Note: the PDK is modified. The flow below ran on ASAP7 with modified .lib files, in which the cells' delays, pin capacitances and power were randomly rescaled. The results are therefore not those of the original ASAP7. The other PDK files (.lef, .gds, wire RC) are unchanged.

**config.mk**
```make
export PLATFORM = asap7
export DESIGN_NAME = button_conditioner
export DESIGN_NICKNAME = d
export VERILOG_FILES = /design/src/rtl/button_conditioner.sv
export SDC_FILE = /design/constraint.sdc
export NUM_CORES = 1
export LEC_CHECK = 0
export ABC_CLOCK_PERIOD_IN_PS = 246
export BUFFER_PORTS_ARGS = -buffer_cell BUFx2_ASAP7_75t_R
export CAP_MARGIN = 20
export CORE_UTILIZATION = 25
export CORNER = TC
export CTS_BUF_LIST = BUFx8_ASAP7_75t_R
export DETAILED_ROUTE_END_ITERATION = 8
export MAX_ROUTING_LAYER = M5
export PLACE_DENSITY = 0.37
export REMOVE_ABC_BUFFERS = 1
export SETUP_SLACK_MARGIN = 20.0
export SLEW_MARGIN = 5
export SYNTH_ARGS = -nofsm -noshare
export SYNTH_HDL_FRONTEND = slang
export SYNTH_SLANG_ARGS = --single-unit
export TC_NLDM_LIB_FILES = /design/modified/asap7sc7p5t_AO_RVT_TT_nldm_211120.lib /design/modified/asap7sc7p5t_INVBUF_RVT_TT_nldm_220122.lib /design/modified/asap7sc7p5t_OA_RVT_TT_nldm_211120.lib /design/modified/asap7sc7p5t_SIMPLE_RVT_TT_nldm_211120.lib /design/modified/asap7sc7p5t_SEQ_RVT_TT_nldm_220123.lib
export TNS_END_PERCENT = 10
```
**constraint.sdc**
```tcl
# times in ps, capacitances in fF
create_clock -name clk_clk -period 246 [get_ports clk_clk]
set_input_delay 12.3 -clock clk_clk [delete_from_list [all_inputs] [get_ports clk_clk]]
set_output_delay 12.3 -clock clk_clk [all_outputs]
set_load 5 [all_outputs]
```
**src/rtl/button_conditioner.sv**
```systemverilog
// button_conditioner
// Front end for the push-button PIO. Each raw active-low key is passed
// through a two-flop synchroniser, debounced by a consecutive-sample counter
// and tracked by a small per-button FSM that emits single-cycle press,
// release, long-press and (optionally) auto-repeat strobes.
//
// Optional feature: define BUTTON_CONDITIONER_AUTO_REPEAT_EN to enable the
// auto-repeat strobe in the HELD state. Without it repeat_pulse is tied low.
//
// Handshake/timing contract: there is no valid/ready handshake here. Every
// output is a registered level or a one-cycle strobe. btn_level_n and the
// matching press_pulse/release_pulse change on the same clock edge, and at
// most one strobe per button is high in any cycle (release has priority).
//
// FSM state per button is held in the `state` array (IDLE/PRESSED/HELD) so
// checkers can bind to it hierarchically.

module button_conditioner #(
  parameter int N_BUTTONS       = 2,
  parameter int DEBOUNCE_CYCLES = 500000,
  parameter int LONG_CYCLES     = 50000000,
  parameter int REPEAT_CYCLES   = 10000000
) (
  input  logic                 clk_clk,
  input  logic                 reset_reset,
  input  logic [N_BUTTONS-1:0] btn_raw_n,
  output logic [N_BUTTONS-1:0] btn_level_n,
  output logic [N_BUTTONS-1:0] press_pulse,
  output logic [N_BUTTONS-1:0] release_pulse,
  output logic [N_BUTTONS-1:0] long_pulse,
  output logic [N_BUTTONS-1:0] repeat_pulse
);

  // Debounce counter only ever needs to count up to DEBOUNCE_CYCLES.
  localparam int DW = $clog2(DEBOUNCE_CYCLES + 1);

  // One hold counter serves both the long-press and the repeat timing.
  localparam int HOLD_MAX = (LONG_CYCLES > REPEAT_CYCLES) ? LONG_CYCLES : REPEAT_CYCLES;
  localparam int HW       = $clog2(HOLD_MAX + 1);

  // Terminal values: an event fires on the edge where the counter would
  // reach the configured length, so compare against length-1.
  localparam logic [DW-1:0] DEB_LAST  = DW'(DEBOUNCE_CYCLES - 1);
  localparam logic [HW-1:0] LONG_LAST = HW'(LONG_CYCLES - 1);
  localparam logic [HW-1:0] HOLD_SAT  = HW'(HOLD_MAX);
`ifdef BUTTON_CONDITIONER_AUTO_REPEAT_EN
  localparam logic [HW-1:0] REP_LAST  = HW'(REPEAT_CYCLES - 1);
`endif

  // Per-button FSM encoding.
  localparam logic [1:0] ST_IDLE    = 2'd0;
  localparam logic [1:0] ST_PRESSED = 2'd1;
  localparam logic [1:0] ST_HELD    = 2'd2;

  // Synchroniser stages.
  logic [N_BUTTONS-1:0] sync1;
  logic [N_BUTTONS-1:0] sync2;

  // Debounce state: btn_level_n itself is the registered stable level.
  logic [DW-1:0]        deb_cnt  [N_BUTTONS];
  logic [N_BUTTONS-1:0] disagree;
  logic [N_BUTTONS-1:0] accept;
  logic [N_BUTTONS-1:0] accept_press;
  logic [N_BUTTONS-1:0] accept_release;

  // Per-button FSM state and hold counter.
  logic [1:0]           state    [N_BUTTONS];
  logic [HW-1:0]        hold_cnt [N_BUTTONS];

  // Saturating increment so the hold counter can never wrap.
  function automatic logic [HW-1:0] sat_inc(input logic [HW-1:0] value);
    if (value == HOLD_SAT) begin
      sat_inc = value;
    end else begin
      sat_inc = value + HW'(1);
    end
  endfunction

  // Two-flop synchroniser; idles at 1 (released) out of reset.
  always_ff @(posedge clk_clk) begin
    if (reset_reset) begin
      sync1 <= '1;
      sync2 <= '1;
    end else begin
      sync1 <= btn_raw_n;
      sync2 <= sync1;
    end
  end

  // Decide, per button, whether this edge accepts a new level.
  always_comb begin
    disagree       = '0;
    accept         = '0;
    accept_press   = '0;
    accept_release = '0;
    for (int i = 0; i < N_BUTTONS; i++) begin
      disagree[i]       = sync2[i] ^ btn_level_n[i];
      accept[i]         = disagree[i] && (deb_cnt[i] == DEB_LAST);
      accept_press[i]   = accept[i] && !sync2[i];
      accept_release[i] = accept[i] &&  sync2[i];
    end
  end

  // Debounce: count consecutive disagreeing samples, flip the stable level
  // once DEBOUNCE_CYCLES of them have been seen, clear on any agreement.
  always_ff @(posedge clk_clk) begin
    if (reset_reset) begin
      btn_level_n <= '1;
      for (int i = 0; i < N_BUTTONS; i++) begin
        deb_cnt[i] <= '0;
      end
    end else begin
      for (int i = 0; i < N_BUTTONS; i++) begin
        if (!disagree[i]) begin
          deb_cnt[i] <= '0;
        end else if (accept[i]) begin
          btn_level_n[i] <= sync2[i];
          deb_cnt[i]     <= '0;
        end else begin
          deb_cnt[i] <= deb_cnt[i] + DW'(1);
        end
      end
    end
  end

`ifdef BUTTON_CONDITIONER_AUTO_REPEAT_EN
  // Per-button event FSM with auto-repeat while held.
  always_ff @(posedge clk_clk) begin
    if (reset_reset) begin
      press_pulse   <= '0;
      release_pulse <= '0;
      long_pulse    <= '0;
      repeat_pulse  <= '0;
      for (int i = 0; i < N_BUTTONS; i++) begin
        state[i]    <= ST_IDLE;
        hold_cnt[i] <= '0;
      end
    end else begin
      press_pulse   <= '0;
      release_pulse <= '0;
      long_pulse    <= '0;
      repeat_pulse  <= '0;
      for (int i = 0; i < N_BUTTONS; i++) begin
        case (state[i])
          ST_IDLE: begin
            if (accept_press[i]) begin
              press_pulse[i] <= 1'b1;
              hold_cnt[i]    <= '0;
              state[i]       <= ST_PRESSED;
            end
          end
          ST_PRESSED: begin
            // Release is checked first so it wins over a due long event.
            if (accept_release[i]) begin
              release_pulse[i] <= 1'b1;
              state[i]         <= ST_IDLE;
            end else if (hold_cnt[i] == LONG_LAST) begin
              long_pulse[i] <= 1'b1;
              hold_cnt[i]   <= '0;
              state[i]      <= ST_HELD;
            end else begin
              hold_cnt[i] <= sat_inc(hold_cnt[i]);
            end
          end
          ST_HELD: begin
            // Hold counter restarts after long and after every repeat.
            if (accept_release[i]) begin
              release_pulse[i] <= 1'b1;
              state[i]         <= ST_IDLE;
            end else if (hold_cnt[i] == REP_LAST) begin
              repeat_pulse[i] <= 1'b1;
              hold_cnt[i]     <= '0;
            end else begin
              hold_cnt[i] <= sat_inc(hold_cnt[i]);
            end
          end
          default: begin
            state[i]    <= ST_IDLE;
            hold_cnt[i] <= '0;
          end
        endcase
      end
    end
  end
`else
  // Per-button event FSM; HELD only waits for release.
  always_ff @(posedge clk_clk) begin
    if (reset_reset) begin
      press_pulse   <= '0;
      release_pulse <= '0;
      long_pulse    <= '0;
      for (int i = 0; i < N_BUTTONS; i++) begin
        state[i]    <= ST_IDLE;
        hold_cnt[i] <= '0;
      end
    end else begin
      press_pulse   <= '0;
      release_pulse <= '0;
      long_pulse    <= '0;
      for (int i = 0; i < N_BUTTONS; i++) begin
        case (state[i])
          ST_IDLE: begin
            if (accept_press[i]) begin
              press_pulse[i] <= 1'b1;
              hold_cnt[i]    <= '0;
              state[i]       <= ST_PRESSED;
            end
          end
          ST_PRESSED: begin
            // Release is checked first so it wins over a due long event.
            if (accept_release[i]) begin
              release_pulse[i] <= 1'b1;
              state[i]         <= ST_IDLE;
            end else if (hold_cnt[i] == LONG_LAST) begin
              long_pulse[i] <= 1'b1;
              hold_cnt[i]   <= '0;
              state[i]      <= ST_HELD;
            end else begin
              hold_cnt[i] <= sat_inc(hold_cnt[i]);
            end
          end
          ST_HELD: begin
            if (accept_release[i]) begin
              release_pulse[i] <= 1'b1;
              state[i]         <= ST_IDLE;
            end
          end
          default: begin
            state[i]    <= ST_IDLE;
            hold_cnt[i] <= '0;
          end
        endcase
      end
    end
  end

  // Auto-repeat compiled out.
  assign repeat_pulse = '0;
`endif

endmodule
```
**asap7_excerpts/config.mk**
```make
# From asap7/config.mk (excerpt)
# A value set with ?= is a default, which the design's own settings replace.
export DONT_USE_CELLS          = *x1p*_ASAP7* *xp*_ASAP7*
export DONT_USE_CELLS          += SDF* ICG*
export PLACE_DENSITY ?= 0.60
export MIN_ROUTING_LAYER       ?= M2
export MIN_CLK_ROUTING_LAYER   ?= M4
export MAX_ROUTING_LAYER       ?= M7
```
**asap7_excerpts/tech.lef**
```lef
# From asap7/lef/asap7_tech_1x_201209.lef (excerpt)
LAYER M2
  TYPE ROUTING ;
  DIRECTION HORIZONTAL ;
  WIDTH 0.018 ;
  PITCH 0.045 0.036 ;
END M2
LAYER M3
  TYPE ROUTING ;
  DIRECTION VERTICAL ;
  PITCH 0.036 ;
  WIDTH 0.018 ;
END M3
LAYER M4
  TYPE ROUTING ;
  DIRECTION HORIZONTAL ;
  PITCH 0.048 ;
  WIDTH 0.024 ;
END M4
LAYER M5
  TYPE ROUTING ;
  DIRECTION VERTICAL ;
  PITCH 0.048 ;
  WIDTH 0.024 ;
END M5
LAYER M6
  TYPE ROUTING ;
  DIRECTION HORIZONTAL ;
  PITCH 0.064 ;
  WIDTH 0.032 ;
END M6
LAYER M7
  TYPE ROUTING ;
  DIRECTION VERTICAL ;
  PITCH 0.064 ;
  WIDTH 0.032 ;
  TYPE ROUTING ;
  DIRECTION VERTICAL ;
END M7
# From asap7/lef/asap7sc7p5t_28_R_1x_220121a.lef (excerpt)
SITE asap7sc7p5t
  CLASS CORE ;
  SIZE 0.054 BY 0.270 ;
END asap7sc7p5t
```
**asap7_excerpts/setRC.tcl**
```tcl
# From asap7/setRC.tcl (excerpt)
# Resistance in kohm and capacitance in fF, per um of wire. Final timing uses extracted values instead.
set_layer_rc -layer M2 -resistance 4.62311E-02 -capacitance 1.84542E-01
set_layer_rc -layer M3 -resistance 3.63251E-02 -capacitance 1.53955E-01
set_layer_rc -layer M4 -resistance 2.03083E-02 -capacitance 1.89434E-01
set_layer_rc -layer M5 -resistance 1.93005E-02 -capacitance 1.71593E-01
set_layer_rc -layer M6 -resistance 1.18619E-02 -capacitance 1.76146E-01
set_layer_rc -layer M7 -resistance 1.25311E-02 -capacitance 1.47030E-01
set_wire_rc -signal -resistance 3.23151E-02 -capacitance 1.73323E-01
set_wire_rc -clock -resistance 5.13971E-02 -capacitance 1.44549E-01
```
**asap7_excerpts/modified/cells.lib**
```liberty
/* modified .lib: these are not the original PDK's values */
/* Excerpt of the modified library that the flow read. It holds, for a selection of cell families,
   the type with the most total area after synthesis (run 1). Some cells of the worst setup path
   after layout (run 1) are included. Some of that path's arcs have their delay table, with only the
   index points near the path's slews and loads. Of an arc's conditions, only those that set its
   delay on the path are kept. Further tables are examples, with their first few index points only.
   Units and nominal conditions, the same in each file, are given once. Other cells, attributes and
   tables are omitted. */
/* /design/modified/asap7sc7p5t_AO_RVT_TT_nldm_211120.lib (modified) */
library (asap7sc7p5t_AO_RVT_TT_nldm_211120) {
  delay_model : table_lookup;
  capacitive_load_unit (1,ff);
  leakage_power_unit : "1pW";
  time_unit : "1ps";
  voltage_unit : "1V";
  input_threshold_pct_fall : 50;
  input_threshold_pct_rise : 50;
  nom_voltage : 0.7;
  output_threshold_pct_fall : 50;
  output_threshold_pct_rise : 50;
  slew_lower_threshold_pct_fall : 10;
  slew_lower_threshold_pct_rise : 10;
  slew_upper_threshold_pct_fall : 90;
  slew_upper_threshold_pct_rise : 90;
  lu_table_template (delay_template_7x7_x1) {
    variable_1 : input_net_transition;
    variable_2 : total_output_net_capacitance;
  }
  cell (AOI21x1_ASAP7_75t_R) {
    area : 0.11664;
    leakage_power () {
      value : 168.855;
    }
    pin (Y) {
      direction : output;
      function : "(!A1 * !B) + (!A2 * !B)";
      timing () {
        related_pin : "B";
        timing_sense : negative_unate;
        timing_type : combinational;
        when : "(A1 * !A2)";
        cell_fall (delay_template_7x7_x1) {
          index_1 ("10, 20, 40");
          index_2 ("0.72, 1.44");
          values ( \
            "7.49796, 9.18972", \
            "9.74412, 11.988", \
            "12.7762, 15.9292" \
          );
        }
      }
    }
    pin (A1) {
      direction : input;
      capacitance : 0.81214;
    }
    pin (A2) {
      direction : input;
      capacitance : 0.703201;
    }
    pin (B) {
      direction : input;
      capacitance : 0.82809;
    }
  }
}
/* /design/modified/asap7sc7p5t_INVBUF_RVT_TT_nldm_220122.lib (modified) */
library (asap7sc7p5t_INVBUF_RVT_TT_nldm_211120) {
  lu_table_template (delay_template_7x7_x1) {
    variable_1 : input_net_transition;
    variable_2 : total_output_net_capacitance;
  }
  cell (BUFx2_ASAP7_75t_R) {
    area : 0.0729;
    leakage_power () {
      value : 264.666;
    }
    pin (Y) {
      direction : output;
      function : "A";
    }
    pin (A) {
      direction : input;
      capacitance : 0.518251;
    }
  }
  cell (BUFx6f_ASAP7_75t_R) {
    area : 0.1458;
    pin (Y) {
      direction : output;
      function : "A";
      timing () {
        related_pin : "A";
        timing_sense : positive_unate;
        timing_type : combinational;
        cell_rise (delay_template_7x7_x1) {
          index_1 ("20, 40");
          index_2 ("23.04, 46.08, 92.16");
          values ( \
            "19.9013, 28.8583, 46.7269", \
            "22.8853, 31.8615, 49.7661" \
          );
        }
      }
    }
    pin (A) {
      direction : input;
      capacitance : 1.16678;
    }
  }
  cell (INVx1_ASAP7_75t_R) {
    area : 0.04374;
    leakage_power () {
      value : 136.082;
    }
    pin (Y) {
      direction : output;
      function : "!A";
      timing () {
        related_pin : "A";
        timing_sense : negative_unate;
        timing_type : combinational;
        cell_rise (delay_template_7x7_x1) {
          index_1 ("5, 10, 20");
          index_2 ("0.72, 1.44, 2.88");
          values ( \
            "6.28551, 8.95554, 14.1737", \
            "7.91642, 10.5705, 15.7547", \
            "10.5498, 13.8944, 19.2598" \
          );
        }
      }
    }
    pin (A) {
      direction : input;
      capacitance : 0.440149;
    }
  }
}
/* /design/modified/asap7sc7p5t_OA_RVT_TT_nldm_211120.lib (modified) */
library (asap7sc7p5t_OA_RVT_TT_nldm_211120) {
  lu_table_template (delay_template_7x7_x1) {
    variable_1 : input_net_transition;
    variable_2 : total_output_net_capacitance;
  }
  power_lut_template (power_template_7x7_x1) {
    variable_1 : input_transition_time;
    variable_2 : total_output_net_capacitance;
  }
  cell (OAI21x1_ASAP7_75t_R) {
    area : 0.11664;
    leakage_power () {
      value : 240.946;
    }
    pin (Y) {
      direction : output;
      function : "(!A1 * !A2) + (!B)";
      timing () {
        related_pin : "A1";
        timing_sense : negative_unate;
        timing_type : combinational;
        cell_rise (delay_template_7x7_x1) {
          index_1 ("5, 10, 20");
          index_2 ("0.72, 1.44, 2.88");
          values ( \
            "9.60839, 12.2587, 17.5186", \
            "11.0192, 13.6961, 18.9892", \
            "13.9455, 16.7614, 22.0729" \
          );
        }
      }
      internal_power () {
        related_pin : "B";
        when : "(!A1 * A2)";
        rise_power (power_template_7x7_x1) {
          index_1 ("5, 10, 20");
          index_2 ("0.72, 1.44");
          values ( \
            "0.20401, 0.206201", \
            "0.198067, 0.202036", \
            "0.195485, 0.196645" \
          );
        }
      }
    }
    pin (A1) {
      direction : input;
      capacitance : 0.789804;
    }
    pin (A2) {
      direction : input;
      capacitance : 0.676273;
    }
    pin (B) {
      direction : input;
      capacitance : 0.88799;
    }
  }
}
/* /design/modified/asap7sc7p5t_SIMPLE_RVT_TT_nldm_211120.lib (modified) */
library (asap7sc7p5t_SIMPLE_RVT_TT_nldm_211120) {
  lu_table_template (delay_template_7x7_x1) {
    variable_1 : input_net_transition;
    variable_2 : total_output_net_capacitance;
  }
  power_lut_template (power_template_7x7_x1) {
    variable_1 : input_transition_time;
    variable_2 : total_output_net_capacitance;
  }
  cell (AND3x1_ASAP7_75t_R) {
    area : 0.08748;
    leakage_power () {
      value : 217.642;
    }
    pin (Y) {
      direction : output;
      function : "(A * B * C)";
      timing () {
        related_pin : "A";
        timing_sense : positive_unate;
        timing_type : combinational;
        cell_rise (delay_template_7x7_x1) {
          index_1 ("5, 10, 20");
          index_2 ("0.72, 1.44");
          values ( \
            "12.7039, 14.8976", \
            "13.4554, 15.6766", \
            "15.1178, 17.2751" \
          );
        }
      }
      internal_power () {
        related_pin : "C";
        rise_power (power_template_7x7_x1) {
          index_1 ("5, 10");
          index_2 ("0.72, 1.44, 2.88");
          values ( \
            "0.0567284, 0.059203, 0.0618627", \
            "0.0548629, 0.0572241, 0.0598998" \
          );
        }
      }
    }
    pin (A) {
      direction : input;
      capacitance : 0.524882;
    }
    pin (B) {
      direction : input;
      capacitance : 0.492183;
    }
    pin (C) {
      direction : input;
      capacitance : 0.491538;
    }
  }
  cell (NAND2x1_ASAP7_75t_R) {
    area : 0.08748;
    leakage_power () {
      value : 138.678;
    }
    pin (Y) {
      direction : output;
      function : "(!A) + (!B)";
      timing () {
        related_pin : "A";
        timing_sense : negative_unate;
        timing_type : combinational;
        cell_rise (delay_template_7x7_x1) {
          index_1 ("5, 10");
          index_2 ("0.72, 1.44, 2.88");
          values ( \
            "6.22626, 8.00478, 11.4737", \
            "7.2555, 9.0924, 12.5497" \
          );
        }
      }
    }
    pin (A) {
      direction : input;
      capacitance : 0.970379;
    }
    pin (B) {
      direction : input;
      capacitance : 0.970524;
    }
  }
  cell (NOR2x1_ASAP7_75t_R) {
    area : 0.08748;
    leakage_power () {
      value : 137.866;
    }
    pin (Y) {
      direction : output;
      function : "(!A * !B)";
      timing () {
        related_pin : "B";
        timing_sense : negative_unate;
        timing_type : combinational;
        cell_rise (delay_template_7x7_x1) {
          index_1 ("5, 10, 20");
          index_2 ("0.72, 1.44, 2.88");
          values ( \
            "7.80893, 10.6048, 16.0243", \
            "9.22778, 12.0929, 17.4538", \
            "11.664, 15.0339, 20.5419" \
          );
        }
      }
    }
    pin (A) {
      direction : input;
      capacitance : 0.841142;
    }
    pin (B) {
      direction : input;
      capacitance : 0.854431;
    }
  }
  cell (OR3x1_ASAP7_75t_R) {
    area : 0.08748;
    leakage_power () {
      value : 228.197;
    }
    pin (Y) {
      direction : output;
      function : "(A) + (B) + (C)";
    }
    pin (A) {
      direction : input;
      capacitance : 0.402226;
    }
    pin (B) {
      direction : input;
      capacitance : 0.376082;
    }
    pin (C) {
      direction : input;
      capacitance : 0.376277;
    }
  }
  cell (OR5x2_ASAP7_75t_R) {
    area : 0.13122;
    pin (Y) {
      direction : output;
      function : "(A) + (B) + (C) + (D) + (E)";
      timing () {
        related_pin : "B";
        timing_sense : positive_unate;
        timing_type : combinational;
        cell_fall (delay_template_7x7_x1) {
          index_1 ("5, 10, 20");
          index_2 ("2.88, 5.76");
          values ( \
            "30.0921, 34.4779", \
            "30.6909, 35.0713", \
            "31.8396, 36.2336" \
          );
        }
      }
    }
    pin (A) {
      direction : input;
      capacitance : 0.351631;
    }
    pin (B) {
      direction : input;
      capacitance : 0.319245;
    }
    pin (C) {
      direction : input;
      capacitance : 0.317991;
    }
    pin (D) {
      direction : input;
      capacitance : 0.319023;
    }
    pin (E) {
      direction : input;
      capacitance : 0.344211;
    }
  }
  cell (TIELOx1_ASAP7_75t_R) {
    area : 0.04374;
    leakage_power () {
      value : 2.33438;
    }
    pin (L) {
      direction : output;
      function : "0";
    }
  }
  cell (XOR2x2_ASAP7_75t_R) {
    area : 0.16038;
    leakage_power () {
      value : 574.308;
    }
    pin (Y) {
      direction : output;
      function : "(A * !B) + (!A * B)";
      timing () {
        related_pin : "A";
        timing_sense : positive_unate;
        timing_type : combinational;
        when : "!B";
        cell_rise (delay_template_7x7_x1) {
          index_1 ("5, 10");
          index_2 ("1.44, 2.88, 5.76");
          values ( \
            "11.8706, 13.8838, 17.3341", \
            "12.4923, 14.5041, 17.9543" \
          );
        }
      }
    }
    pin (A) {
      direction : input;
      capacitance : 0.874795;
    }
    pin (B) {
      direction : input;
      capacitance : 0.923429;
    }
  }
}
/* /design/modified/asap7sc7p5t_SEQ_RVT_TT_nldm_220123.lib (modified) */
library (asap7sc7p5t_SEQ_RVT_TT_nldm_220123) {
  lu_table_template (delay_template_7x7) {
    variable_1 : input_net_transition;
    variable_2 : total_output_net_capacitance;
  }
  power_lut_template (passive_power_template_7x1) {
    variable_1 : input_transition_time;
  }
  cell (DFFHQNx1_ASAP7_75t_R) {
    area : 0.2916;
    leakage_power () {
      value : 638.669;
    }
    pin (QN) {
      direction : output;
      function : "IQN";
      timing () {
        related_pin : "CLK";
        timing_sense : non_unate;
        timing_type : rising_edge;
        cell_fall (delay_template_7x7) {
          index_1 ("10, 20");
          index_2 ("1.44, 2.88, 5.76");
          values ( \
            "30.3726, 35.1962, 42.4037", \
            "32.2709, 37.0935, 44.3028" \
          );
        }
      }
    }
    pin (CLK) {
      direction : input;
      capacitance : 0.384536;
      internal_power () {
        when : "(!D * !QN)";
        fall_power (passive_power_template_7x1) {
          index_1 ("5, 10");
          values ( \
            "0.413163, 0.410692" \
          );
        }
      }
    }
    pin (D) {
      direction : input;
      capacitance : 0.452646;
    }
    ff (IQN,IQNN) {
      clocked_on : "CLK";
      next_state : "!D";
    }
  }
}
```
(results with the modified .lib)
# Cells and area after synthesis (run 1), for the excerpt's cell types
# synth_cells_by_type
cell_type	n	area_um2
DFFHQNx1	106	30.910
OAI21x1	48	5.599
AND3x1	53	4.636
NAND2x1	45	3.937
BUFx2	53	3.864
OR3x1	42	3.674
INVx1	32	1.400
NOR2x1	15	1.312
AOI21x1	11	1.283
XOR2x2	8	1.283
BUFx6f	3	0.437
TIELOx1	1	0.044
types not in the excerpt (17)	169	17.686
total	586	76.064

# Slew, load and delay along the final worst setup path (run 1)
# Loads are pin plus wire capacitance. Wire resistance can move a delay away from a plain table lookup.
# layout_launch
kind	register -> register
launch_clock_arrival_ps	31.0
# layout_arcs
cell_type	arc	edge_in_out	input_wire_delay_ps	input_transition_ps	load_fF	cell_delay_ps	t_out_ps
DFFHQNx1	CLK -> QN	rise -> fall	0.0	11.0	2.72	34.8	65.7
OR5x2	B -> Y	fall -> fall	0.2	20.0	5.32	35.2	101.1
OR5x1	E -> Y	fall -> fall	0.9	19.8	1.62	29.0	131.0
OAI21x1	A1 -> Y	fall -> rise	0.3	12.6	2.37	17.8	149.0
AOI21x1	B -> Y	rise -> fall	0.4	26.4	1.42	13.1	162.5
NOR2x1	B -> Y	fall -> rise	0.1	14.4	1.94	15.2	177.9
BUFx6f	A -> Y	rise -> rise	0.2	21.3	23.23	14.3	192.3
OA21x2	A1 -> Y	rise -> rise	10.1	39.2	0.51	26.8	229.2
OA21x2	A1 -> Y	rise -> rise	0.0	8.3	0.53	18.3	247.6
# layout_capture
arrival_ps	247.6
required_ps	270.1
path_slack_ps	22.5

(results with the modified .lib)
==> results of run 1 <==
[logic make-up after synthesis]
logic type / after synthesis
buffers and inverters: 95
DFF: 106
AOI/OAI and AO/OA: 110
xor gates and xnor gates: 9
and+or+nand+nor: 265
other: 1
[area by class of cell]
class / count / area [µm²] / share of cell area
Sequential cell: 106 / 30.9 / 0.385
Clock buffer: 10 / 1.75 / 0.0218
Tie cell: 2 / 0.0875 / 0.00109
Clock inverter: 6 / 0.467 / 0.00581
Inverter: 32 / 1.40 / 0.0174
Timing Repair Buffer: 35 / 3.06 / 0.0381
Tap cell: 128 / 3.73 / 0.0465
Multi-Input combinational cell: 384 / 38.9 / 0.485
[registers in the layout, indices dropped and copies added (netlist names)]
| signal | cells |
|---|---|
| hold_cnt | 52 |
| deb_cnt | 38 |
| state | 4 |
| btn_level_n | 2 |
| long_pulse | 2 |
| press_pulse | 2 |
| release_pulse | 2 |
| sync1 | 2 |
| sync2 | 2 |
[layout by cell type, fill, tap and decap left out, types with 2 or more instances in the layout]
| master | n |
|---|---|
| AND2x2 | 15 |
| AND3x1 | 53 |
| AND4x1 | 15 |
| AND5x1 | 5 |
| AO21x1 | 13 |
| AOI21x1 | 11 |
| BUFx2 | 16 |
| BUFx3 | 15 |
| BUFx6f | 4 |
| BUFx8 | 10 |
| DFFHQNx1 | 106 |
| INVx1 | 33 |
| INVx3 | 2 |
| INVx4 | 2 |
| NAND2x1 | 45 |
| NOR2x1 | 15 |
| NOR3x1 | 3 |
| NOR3x2 | 2 |
| OA211x2 | 29 |
| OA21x2 | 5 |
| OAI21x1 | 48 |
| OR2x2 | 34 |
| OR3x1 | 42 |
| OR4x1 | 21 |
| OR5x1 | 14 |
| TIELOx1 | 2 |
| XOR2x2 | 8 |
[where the power goes]
group / switching, µW / internal (µW) / total (µW)
Sequential: 1.35 / 373 / 374
Combinational: 17.2 / 8.57 / 25.9
Clock: 157 / 115 / 272
[final timing paths]
path                                         end           from
worst min-delay path            release_pulse[1]    reset_reset
worst max register to register   hold_cnt[0][17]  deb_cnt[0][1]
worst max-delay path             hold_cnt[0][17]  deb_cnt[0][1]
worst min register to register          sync2[1]       sync1[1]
[critical path, cell delays in order, from the launching register on]
cell	delay, ps
DFFHQNx1	35
OR5x2	35
OR5x1	29
OAI21x1	18
AOI21x1	13
NOR2x1	15
BUFx6f	14
OA21x2	27
OA21x2	18
[metrics by stage]
stage / worst slack, ps / power, µW / area [µm²] / instances
floorplan: -54.9 / 399 / 71.2 / 524
global placement: 22.5 / 407 / 76.6 / 671
detailed placement: 18.7 / 407 / 76.6 / 671
CTS: 20.5 / 682 / 79.4 / 695
global route: 20.0 / 699 / 80.4 / 703
finish: 22.5 / 672 / 80.4 / 703
[layer usage]
| layer | track usage | part of all wire |
|---|---|---|
| M2 | 0.101 | 0.47 |
| M3 | 0.0827 | 0.48 |
| M4 | 0.0129 | 0.035 |
| M5 | 0.0111 | 0.018 |
| M6 | - | 0 |
| M7 | - | 0 |
[timing repair]
action	in CTS	in global routing
setup endpoints to repair	6	15
setup buffers	3	8
pin swaps	1	2
hold buffers	5	0
endpoints found under the hold margin	3	0
resized for setup	0	2
==> reports/results.ini, run 1 <==
[outcome]
status = finished, final reports clean

[synth]
synth_comb_area_leader = simple AND/OR/NAND/NOR gates
synth.yosys.warnings = 1
syn_area_per_cell_um2 = 0.130
synthAdderAreaFrac = 0
synth_compound_area_frac = 0.165
synth_cell_types = 29
synth_xor_area_frac = 0.0190
synthSimpleGateAreaFrac = 0.326
synth_common_cells = DFFHQNx1 (106), AND3x1 (53), BUFx2 (53)
seq_area_frac_synth = 0.406
yosysMostFrequentCell = DFFHQNx1
synth-seq-cells = 106
synth_top_area_cell = DFFHQNx1
syn_inst = 586
synth_area_leaders = DFFHQNx1 (41%), OAI21x1 (7.4%), AND3x1 (6.1%)
synth_flop_cell = DFFHQNx1
synth_top_area_share = 0.406
async_flop_share = 0
netlist_area_um2 = 76.1

[detailed_routing]
drtAntennaViolNets = 0
wirelength_um = 1300
wl_per_cell_um = 1.85
drt_iter0_drc = 78
m4_length_um = 45
post_drt_via_cell_ratio = 6.87
drc = 0
routed-wl-m3_um = 618
drt-m2-wl_um = 611
drt_first_pass_iters = 4
routed-via-count = 4831

[floorplan]
initial_core_util = 0.253
die_w_um = 19.4
rows = 64
die-area_um2 = 378
num_io_pins = 14
core_um2 = 300
die_h_um = 19.4

[sta]
finalCritPeriodShare = 0.908
final.setup.tns_ps = 0
worst_hold_slack_ps = 6.21
hold_viol_final = 0
clock-skew-final_ps = 2.53
relSlewSlack = 0.842
rsz0062_at_grt = yes
setup_violations = 0
period_minus_slack_ps = 223
worst_pin_slew_ps = 50.7
drv_slew = 0
fmax_mhz = 4480

[setup_path]
arrival_ps = 248
crit_path_end_kind = flop
r2r_cells = 8
path_max_fanout = 33
crit_required_ps = 270
start_kind = flop
reg2reg_slack_ps = 23
crit_type = flop to flop

[power]
leakage_uw = 0.163
power_density_nw_per_um2 = 8370
peakVddDrop_mv = 2.84

[clock_tree]
cts.reportedPaths.clkPinSlew_ps = 11
cts_made_buffers = 9
cts_sinks = 106
cts_max_level = 3
cts_tree = done
clock_latency_ps = 32
root_buffer = BUFx8
clockBufferDepth = 2

[cells_and_area]
final_util = 0.267
syn_to_final_growth_pct = 5.64
drive_above_1_share = 0.254
n_antenna_cell = 0
nFillCells = 1297
nNetsFinal = 574

[global_routing]
grt-ovfl-total = 0
grt_max_degree = 34
grt_first_pass_wirelength_um = 2140
grt_pass1_vias = 4599
grt.total_usage = 0.0554

[placement]
dp_hpwl_um = 920
gp_congestion = 0.558
io_buffers = 11

[job]
cap_violations = 0

[worst_hold_path]
min_path_type = primary input to flop
holdPathStages = 3

Note: power is estimated with default switching activity, not from simulation.
==> run 2: changes to the inputs <==
--- a/config.mk
+++ b/config.mk
@@ -8,12 +8,12 @@
 export ABC_CLOCK_PERIOD_IN_PS = 246
 export BUFFER_PORTS_ARGS = -buffer_cell BUFx2_ASAP7_75t_R
 export CAP_MARGIN = 20
-export CORE_UTILIZATION = 25
+export CORE_UTILIZATION = 64
 export CORNER = TC
 export CTS_BUF_LIST = BUFx8_ASAP7_75t_R
 export DETAILED_ROUTE_END_ITERATION = 8
 export MAX_ROUTING_LAYER = M5
-export PLACE_DENSITY = 0.37
+export PLACE_DENSITY = 0.8
 export REMOVE_ABC_BUFFERS = 1
 export SETUP_SLACK_MARGIN = 20.0
 export SLEW_MARGIN = 5
(results with the modified .lib)
==> run 2 against run 1 <==
Setup slack improved by 3.2 ps. Design area down 3.1%. Total power decreased by 2.9%. Non-clock buffer count down 10. Final cell count is 8.4% lower.
==> reports/results.ini, run 2 (same netlist as run 1, synthesis figures left out) <==
[sta]
clock-skew-final_ps = 2.60
rsz0062_at_grt = no
period_minus_slack_ps = 220
setup_violations = 0
drv_slew = 0
hold_viol_final = 0
relSlewSlack = 0.849
fmax_mhz = 4540
worst_pin_slew_ps = 48.3
finalCritPeriodShare = 0.895

[clock_tree]
cts.reportedPaths.clkPinSlew_ps = 11
cts_tree = done
clockBufferDepth = 2
cts_made_buffers = 9
cts_max_level = 3
clock_latency_ps = 31
root_buffer = BUFx8
cts_sinks = 106

[cells_and_area]
biggestRegsByFlops = hold_cnt x52, deb_cnt x38, state x4
nNetsFinal = 564
layout_common_cells = DFFHQNx1 (106), AND3x1 (53), OAI21x1 (48)
syn_to_final_growth_pct = 2.40
final_util = 0.664
final_common_cell = DFFHQNx1
drive_above_1_share = 0.238
regMostFlops = hold_cnt
largest_reg_flops = 52
n_antenna_cell = 0

[power]
leakage_uw = 0.159
peakVddDrop_mv = 6.40
power_density_nw_per_um2 = 8380
p_total_uw = 653

[floorplan]
core_um2 = 117
die_w_um = 12.9
num_io_pins = 14
rows = 40
die_h_um = 12.9
die-area_um2 = 166
initial_core_util = 0.649

[detailed_routing]
drc = 0
drt_first_pass_iters = 3
wirelength_um = 1080
post_drt_via_cell_ratio = 7.40
drt_iter0_drc = 95
drtAntennaViolNets = 0
wl_per_cell_um = 1.68
routed-via-count = 4764

[outcome]
status = finished, final reports clean

[setup_path]
crit_type = flop to flop
path_max_fanout = 22
crit_required_ps = 268
crit_path_end_kind = flop
arrival_ps = 242
slowest_delay_ps = 34
path_cells = OR5x1 > OR5x1 > OA31x2 > NOR3x2 > AO21x1 > BUFx5 > OA211x2
cp_slowest_cell = DFFHQNx1
crit_path_frequent_cell = OR5x1
start_kind = flop

[placement]
gp_congestion = 0.576
io_buffers = 11
dp_hpwl_um = 764

[global_routing]
grt_pass1_vias = 4408
grtUsagem3 = 0.163
m2_usage = 0.188
m4_usage = 0.0171
grt_first_pass_wirelength_um = 1810
grt-ovfl-total = 0
grt.busiest_layer = M2
grt.total_usage = 0.105
grt_max_degree = 33

[worst_hold_path]
min_path_type = primary input to flop

[job]
cap_violations = 0

## run 2: cell count changes in the layout (fill, tap and decap cells not counted), sizes merged
| cell | change |
|---|---|
| INV | -1 |
| BUF | -10 |
## run 2: path summary, 6_finish.rpt
kind / from / end / slack (ps) / cells past startpoint
max: deb_cnt[1][1] / hold_cnt[1][13] / 26 / 7
min: btn_raw_n[1] / sync1[1] / 3 / 3
max reg2reg: deb_cnt[1][1] / hold_cnt[1][13] / 26 / 7
min reg2reg: sync1[0] / sync2[0] / 25 / 1
## run 2: stage by stage
step,hold slack [ps],setup WS (ps),instance area [µm²],std cells,TNS (ps)
finish,3.11,25.8,77.9,644,0
global route,1.09,20.5,77.9,644,0
CTS,0.757,22.6,77.1,638,0
detailed placement,25.6,14.7,74.9,621,0
global placement,25.4,20.4,74.9,621,0
floorplan,11.6,-54.9,71.2,524,-987
## run 2: critical path: cells and delay by family (launching register included)
family | cells | cell delay, ps
AOI/OAI and AO/OA | 3 | 77
DFF | 1 | 34
and+or+nand+nor | 3 | 79
buffers and inverters | 1 | 17
## run 2: layout make-up
cell class / instances / area (µm²)
flip-flops and latches: 106 / 30.9
fillers: 589 / 39.3
clock inverters: 5 / 0.321
repair buffers: 25 / 2.01
well taps: 80 / 2.33
inverters: 32 / 1.40
clock buffers: 10 / 1.75
multi-input cells: 384 / 39.1
tie cells: 2 / 0.0875
## run 2: routing by layer
layer / up-vias / routed length [µm]
M7: - / 0
M6: 0 / 0
M5: 0 / 20
M4: 18 / 50
M3: 158 / 549
M2: 2604 / 464
M1: 1984 / -
## run 2: where the power goes
part,switching (µW),internal (µW),total (µW)
logic,16.3,7.16,23.5
clock network,142,112,254
registers,1.49,373,375
## run 2: what timing repair did
| action | CTS | global route |
|---|---|---|
| gates resized for setup | 1 | 4 |
| endpoints found under the hold margin | 2 | 1 |
| gates cloned | 0 | 0 |
| setup endpoints to repair | 11 | 12 |
| setup buffers | 0 | 5 |
| hold buffers | 2 | 1 |
| pin swaps | 0 | 3 |
==> run 3: changes to the inputs <==
--- a/config.mk
+++ b/config.mk
@@ -5,15 +5,15 @@
 export SDC_FILE = /design/constraint.sdc
 export NUM_CORES = 1
 export LEC_CHECK = 0
-export ABC_CLOCK_PERIOD_IN_PS = 246
+export ABC_CLOCK_PERIOD_IN_PS = 200
 export BUFFER_PORTS_ARGS = -buffer_cell BUFx2_ASAP7_75t_R
 export CAP_MARGIN = 20
-export CORE_UTILIZATION = 64
+export CORE_UTILIZATION = 58
 export CORNER = TC
 export CTS_BUF_LIST = BUFx8_ASAP7_75t_R
 export DETAILED_ROUTE_END_ITERATION = 8
 export MAX_ROUTING_LAYER = M5
-export PLACE_DENSITY = 0.8
+export PLACE_DENSITY = 0.76
 export REMOVE_ABC_BUFFERS = 1
 export SETUP_SLACK_MARGIN = 20.0
 export SLEW_MARGIN = 5
==> constraint.sdc (replaced) <==
# times in ps, capacitances in fF
create_clock -name clk_clk -period 200 [get_ports clk_clk]
set_input_delay 10 -clock clk_clk [delete_from_list [all_inputs] [get_ports clk_clk]]
set_output_delay 10 -clock clk_clk [all_outputs]
set_load 5 [all_outputs]
(results with the modified .lib)
==> run 3 against run 2 <==
The flow now finishes with violations (setup timing). Combinational power increased by 74%. Wire length increased by 11%. First-iteration DRC count increased by 43%. Global-route usage increased by 0.53 points. Core utilization decreased by 1.2 points. Maximum frequency increased by 7.4%. Sequential power increased by 23%. Clock power increased by 33%. Via count increased by 5.9%. Clock skew decreased by 0.64 ps. Critical path type unchanged. Critical endpoint is now hold_cnt[0][2]. Largest power group unchanged.
==> reports/results.ini, run 3 (same netlist as run 1, synthesis figures left out) <==
[placement]
gp_congestion = 0.575
dpl_cell_area_um2 = 79.5
io_buffers = 11
dp_slack_ps = -7.92
dp_hpwl_um = 859

[worst_hold_path]
min_path_type = primary input to flop
hp-start = btn_raw_n[0]
min_to = sync1[0]
holdPathStages = 3

[cells_and_area]
layout_common_cells = DFFHQNx1 (106), BUFx3 (57), AND3x1 (53)
biggestRegsByFlops = hold_cnt x52, deb_cnt x38, state x4
largest_reg_flops = 52
syn_to_final_growth_pct = 10.8
n_antenna_cell = 0
finalInstanceArea_um2 = 84.3
regMostFlops = hold_cnt
nNetsFinal = 622
nFillCells = 670
final_common_cell = DFFHQNx1
drive_above_1_share = 0.310

[floorplan]
die_w_um = 13.5
rows = 42
die-area_um2 = 181
num_io_pins = 14
initial_core_util = 0.589
core_um2 = 129
die_h_um = 13.5

[global_routing]
grt_pass1_vias = 4801
grt_first_pass_wirelength_um = 2060
grt-ovfl-total = 0
grt_max_degree = 48
grt.total_usage = 0.110

[setup_path]
crit_type = flop to flop
start_kind = flop
path_max_fanout = 23
crit_path_end_kind = flop
reg2reg_slack_ps = -5
r2r_end = hold_cnt[0][2]
path_cells = OR5x1 > OR5x1 > OAI21x1 > AOI21x1 > NOR2x2 > BUFx5 > OAI21x1 > OA211x2
slowest_delay_ps = 36
rr_startpoint = deb_cnt[0][3]
r2r_cells = 8
arrival_ps = 232
crit_required_ps = 227
cp_slowest_cell = OR5x1

[power]
leakage_uw = 0.183
p_sw_frac = 0.239
p_total_uw = 839
intPower_uw = 638
peakVddDrop_mv = 4.64
p_seq_frac = 0.549
p_sw_uw = 200
clkPwrFrac = 0.402
power_density_nw_per_um2 = 9950
combinationalPowerShare = 0.049

[sta]
hold_viol_final = 0
period_minus_slack_ps = 205
worst_pin_slew_ps = 43.6
worst_slack_ps = -5.08
setup_violations = 20
clock-skew-final_ps = 1.96
drv_slew = 0
fmax_mhz = 4880
rsz0062_at_grt = yes
finalCritPeriodShare = 1.03
relSlewSlack = 0.864

[detailed_routing]
drt_iter0_drc = 136
drt_first_pass_iters = 2
drtAntennaViolNets = 0
post_drt_via_cell_ratio = 7.14
wirelength_um = 1200
drc = 0
wl_per_cell_um = 1.70
routed-wl-m3_um = 601
routed.top_layer = M5
drt-m2-wl_um = 512
routed-via-count = 5045
m4_length_um = 63

[clock_tree]
clockBufferDepth = 2
cts.reportedPaths.clkPinSlew_ps = 10
cts_sinks = 106
clock_latency_ps = 30
cts_max_level = 3
cts_made_buffers = 9
root_buffer = BUFx8
cts_tree = done

[outcome]
status = finished with violations
violations = setup timing

[job]
cap_violations = 0

## run 3: power by group through the flow
| stage | logic (µW) | clock network [µW] | registers, µW |
|---|---|---|---|
| after global placement | 33.2 | 0 | 471 |
| after global routing | 43.6 | 359 | 460 |
| after CTS | 38.0 | 341 | 461 |
| after floorplan | 19.8 | 0 | 471 |
| after detailed placement | 33.8 | 0 | 471 |
| final | 41.0 | 337 | 461 |
## run 3: area by class of cell
cell class | count | area (µm²) | area share
well taps | 84 | 2.45 | 0.0291
inverters | 32 | 1.40 | 0.0166
repair buffers | 83 | 7.95 | 0.0942
tie cells | 2 | 0.0875 | 0.00104
flip-flops and latches | 106 | 30.9 | 0.367
multi-input cells | 384 | 39.2 | 0.465
clock inverters | 4 | 0.233 | 0.00277
clock buffers | 12 | 2.10 | 0.0249
## run 3: timing repair
item | CTS | global route
gates cloned | 1 | 3
setup buffers | 7 | 6
hold buffers | 2 | 0
gates resized for setup | 7 | 10
hold endpoints to repair | 2 | 0
setup endpoints to repair | 58 | 58
pin swaps | 38 | 14
## run 3: how the worst max path moves through the flow
stage	slack [ps]	endpoint	startpoint
after floorplan	-101	hold_cnt[0][17]	deb_cnt[0][0]
after global placement	-5	hold_cnt[0][17]	deb_cnt[0][3]
after detailed placement	-8	hold_cnt[0][17]	deb_cnt[0][3]
after CTS	-4	hold_cnt[1][21]	deb_cnt[1][3]
after global routing	-12	hold_cnt[1][21]	deb_cnt[1][3]
final	-5	hold_cnt[0][2]	deb_cnt[0][3]
## run 3: metrics by stage
step | hold WS [ps] | TNS, ps | cells | utilization
4_1_cts | 0.488 | -35.3 | 698 | 0.644
3_3_place_gp | 24.5 | -37.8 | 672 | 0.615
2_1_floorplan | 9.27 | -2881 | 524 | -
3_5_place_dp | 24.3 | -103 | 672 | 0.615
6_report | 1.74 | -71.4 | 707 | 0.653
5_1_grt | 0.418 | -291 | 707 | 0.653
## run 3: worst max-delay path, delay by kind of cell (launching register included)
kind                   cells  cell delay, ps
AOI/OAI and AO/OA          4              70
and+or+nand+nor            3              77
buffers and inverters      1              20
DFF                        1              31
## run 3: routing by layer
layer  GRT usage  vias to the layer above
M1             -                     2102
M2         0.197                     2747
M3         0.171                      175
M4        0.0180                       21
M5        0.0262                        0
M6             -                        0
M7             -                        -
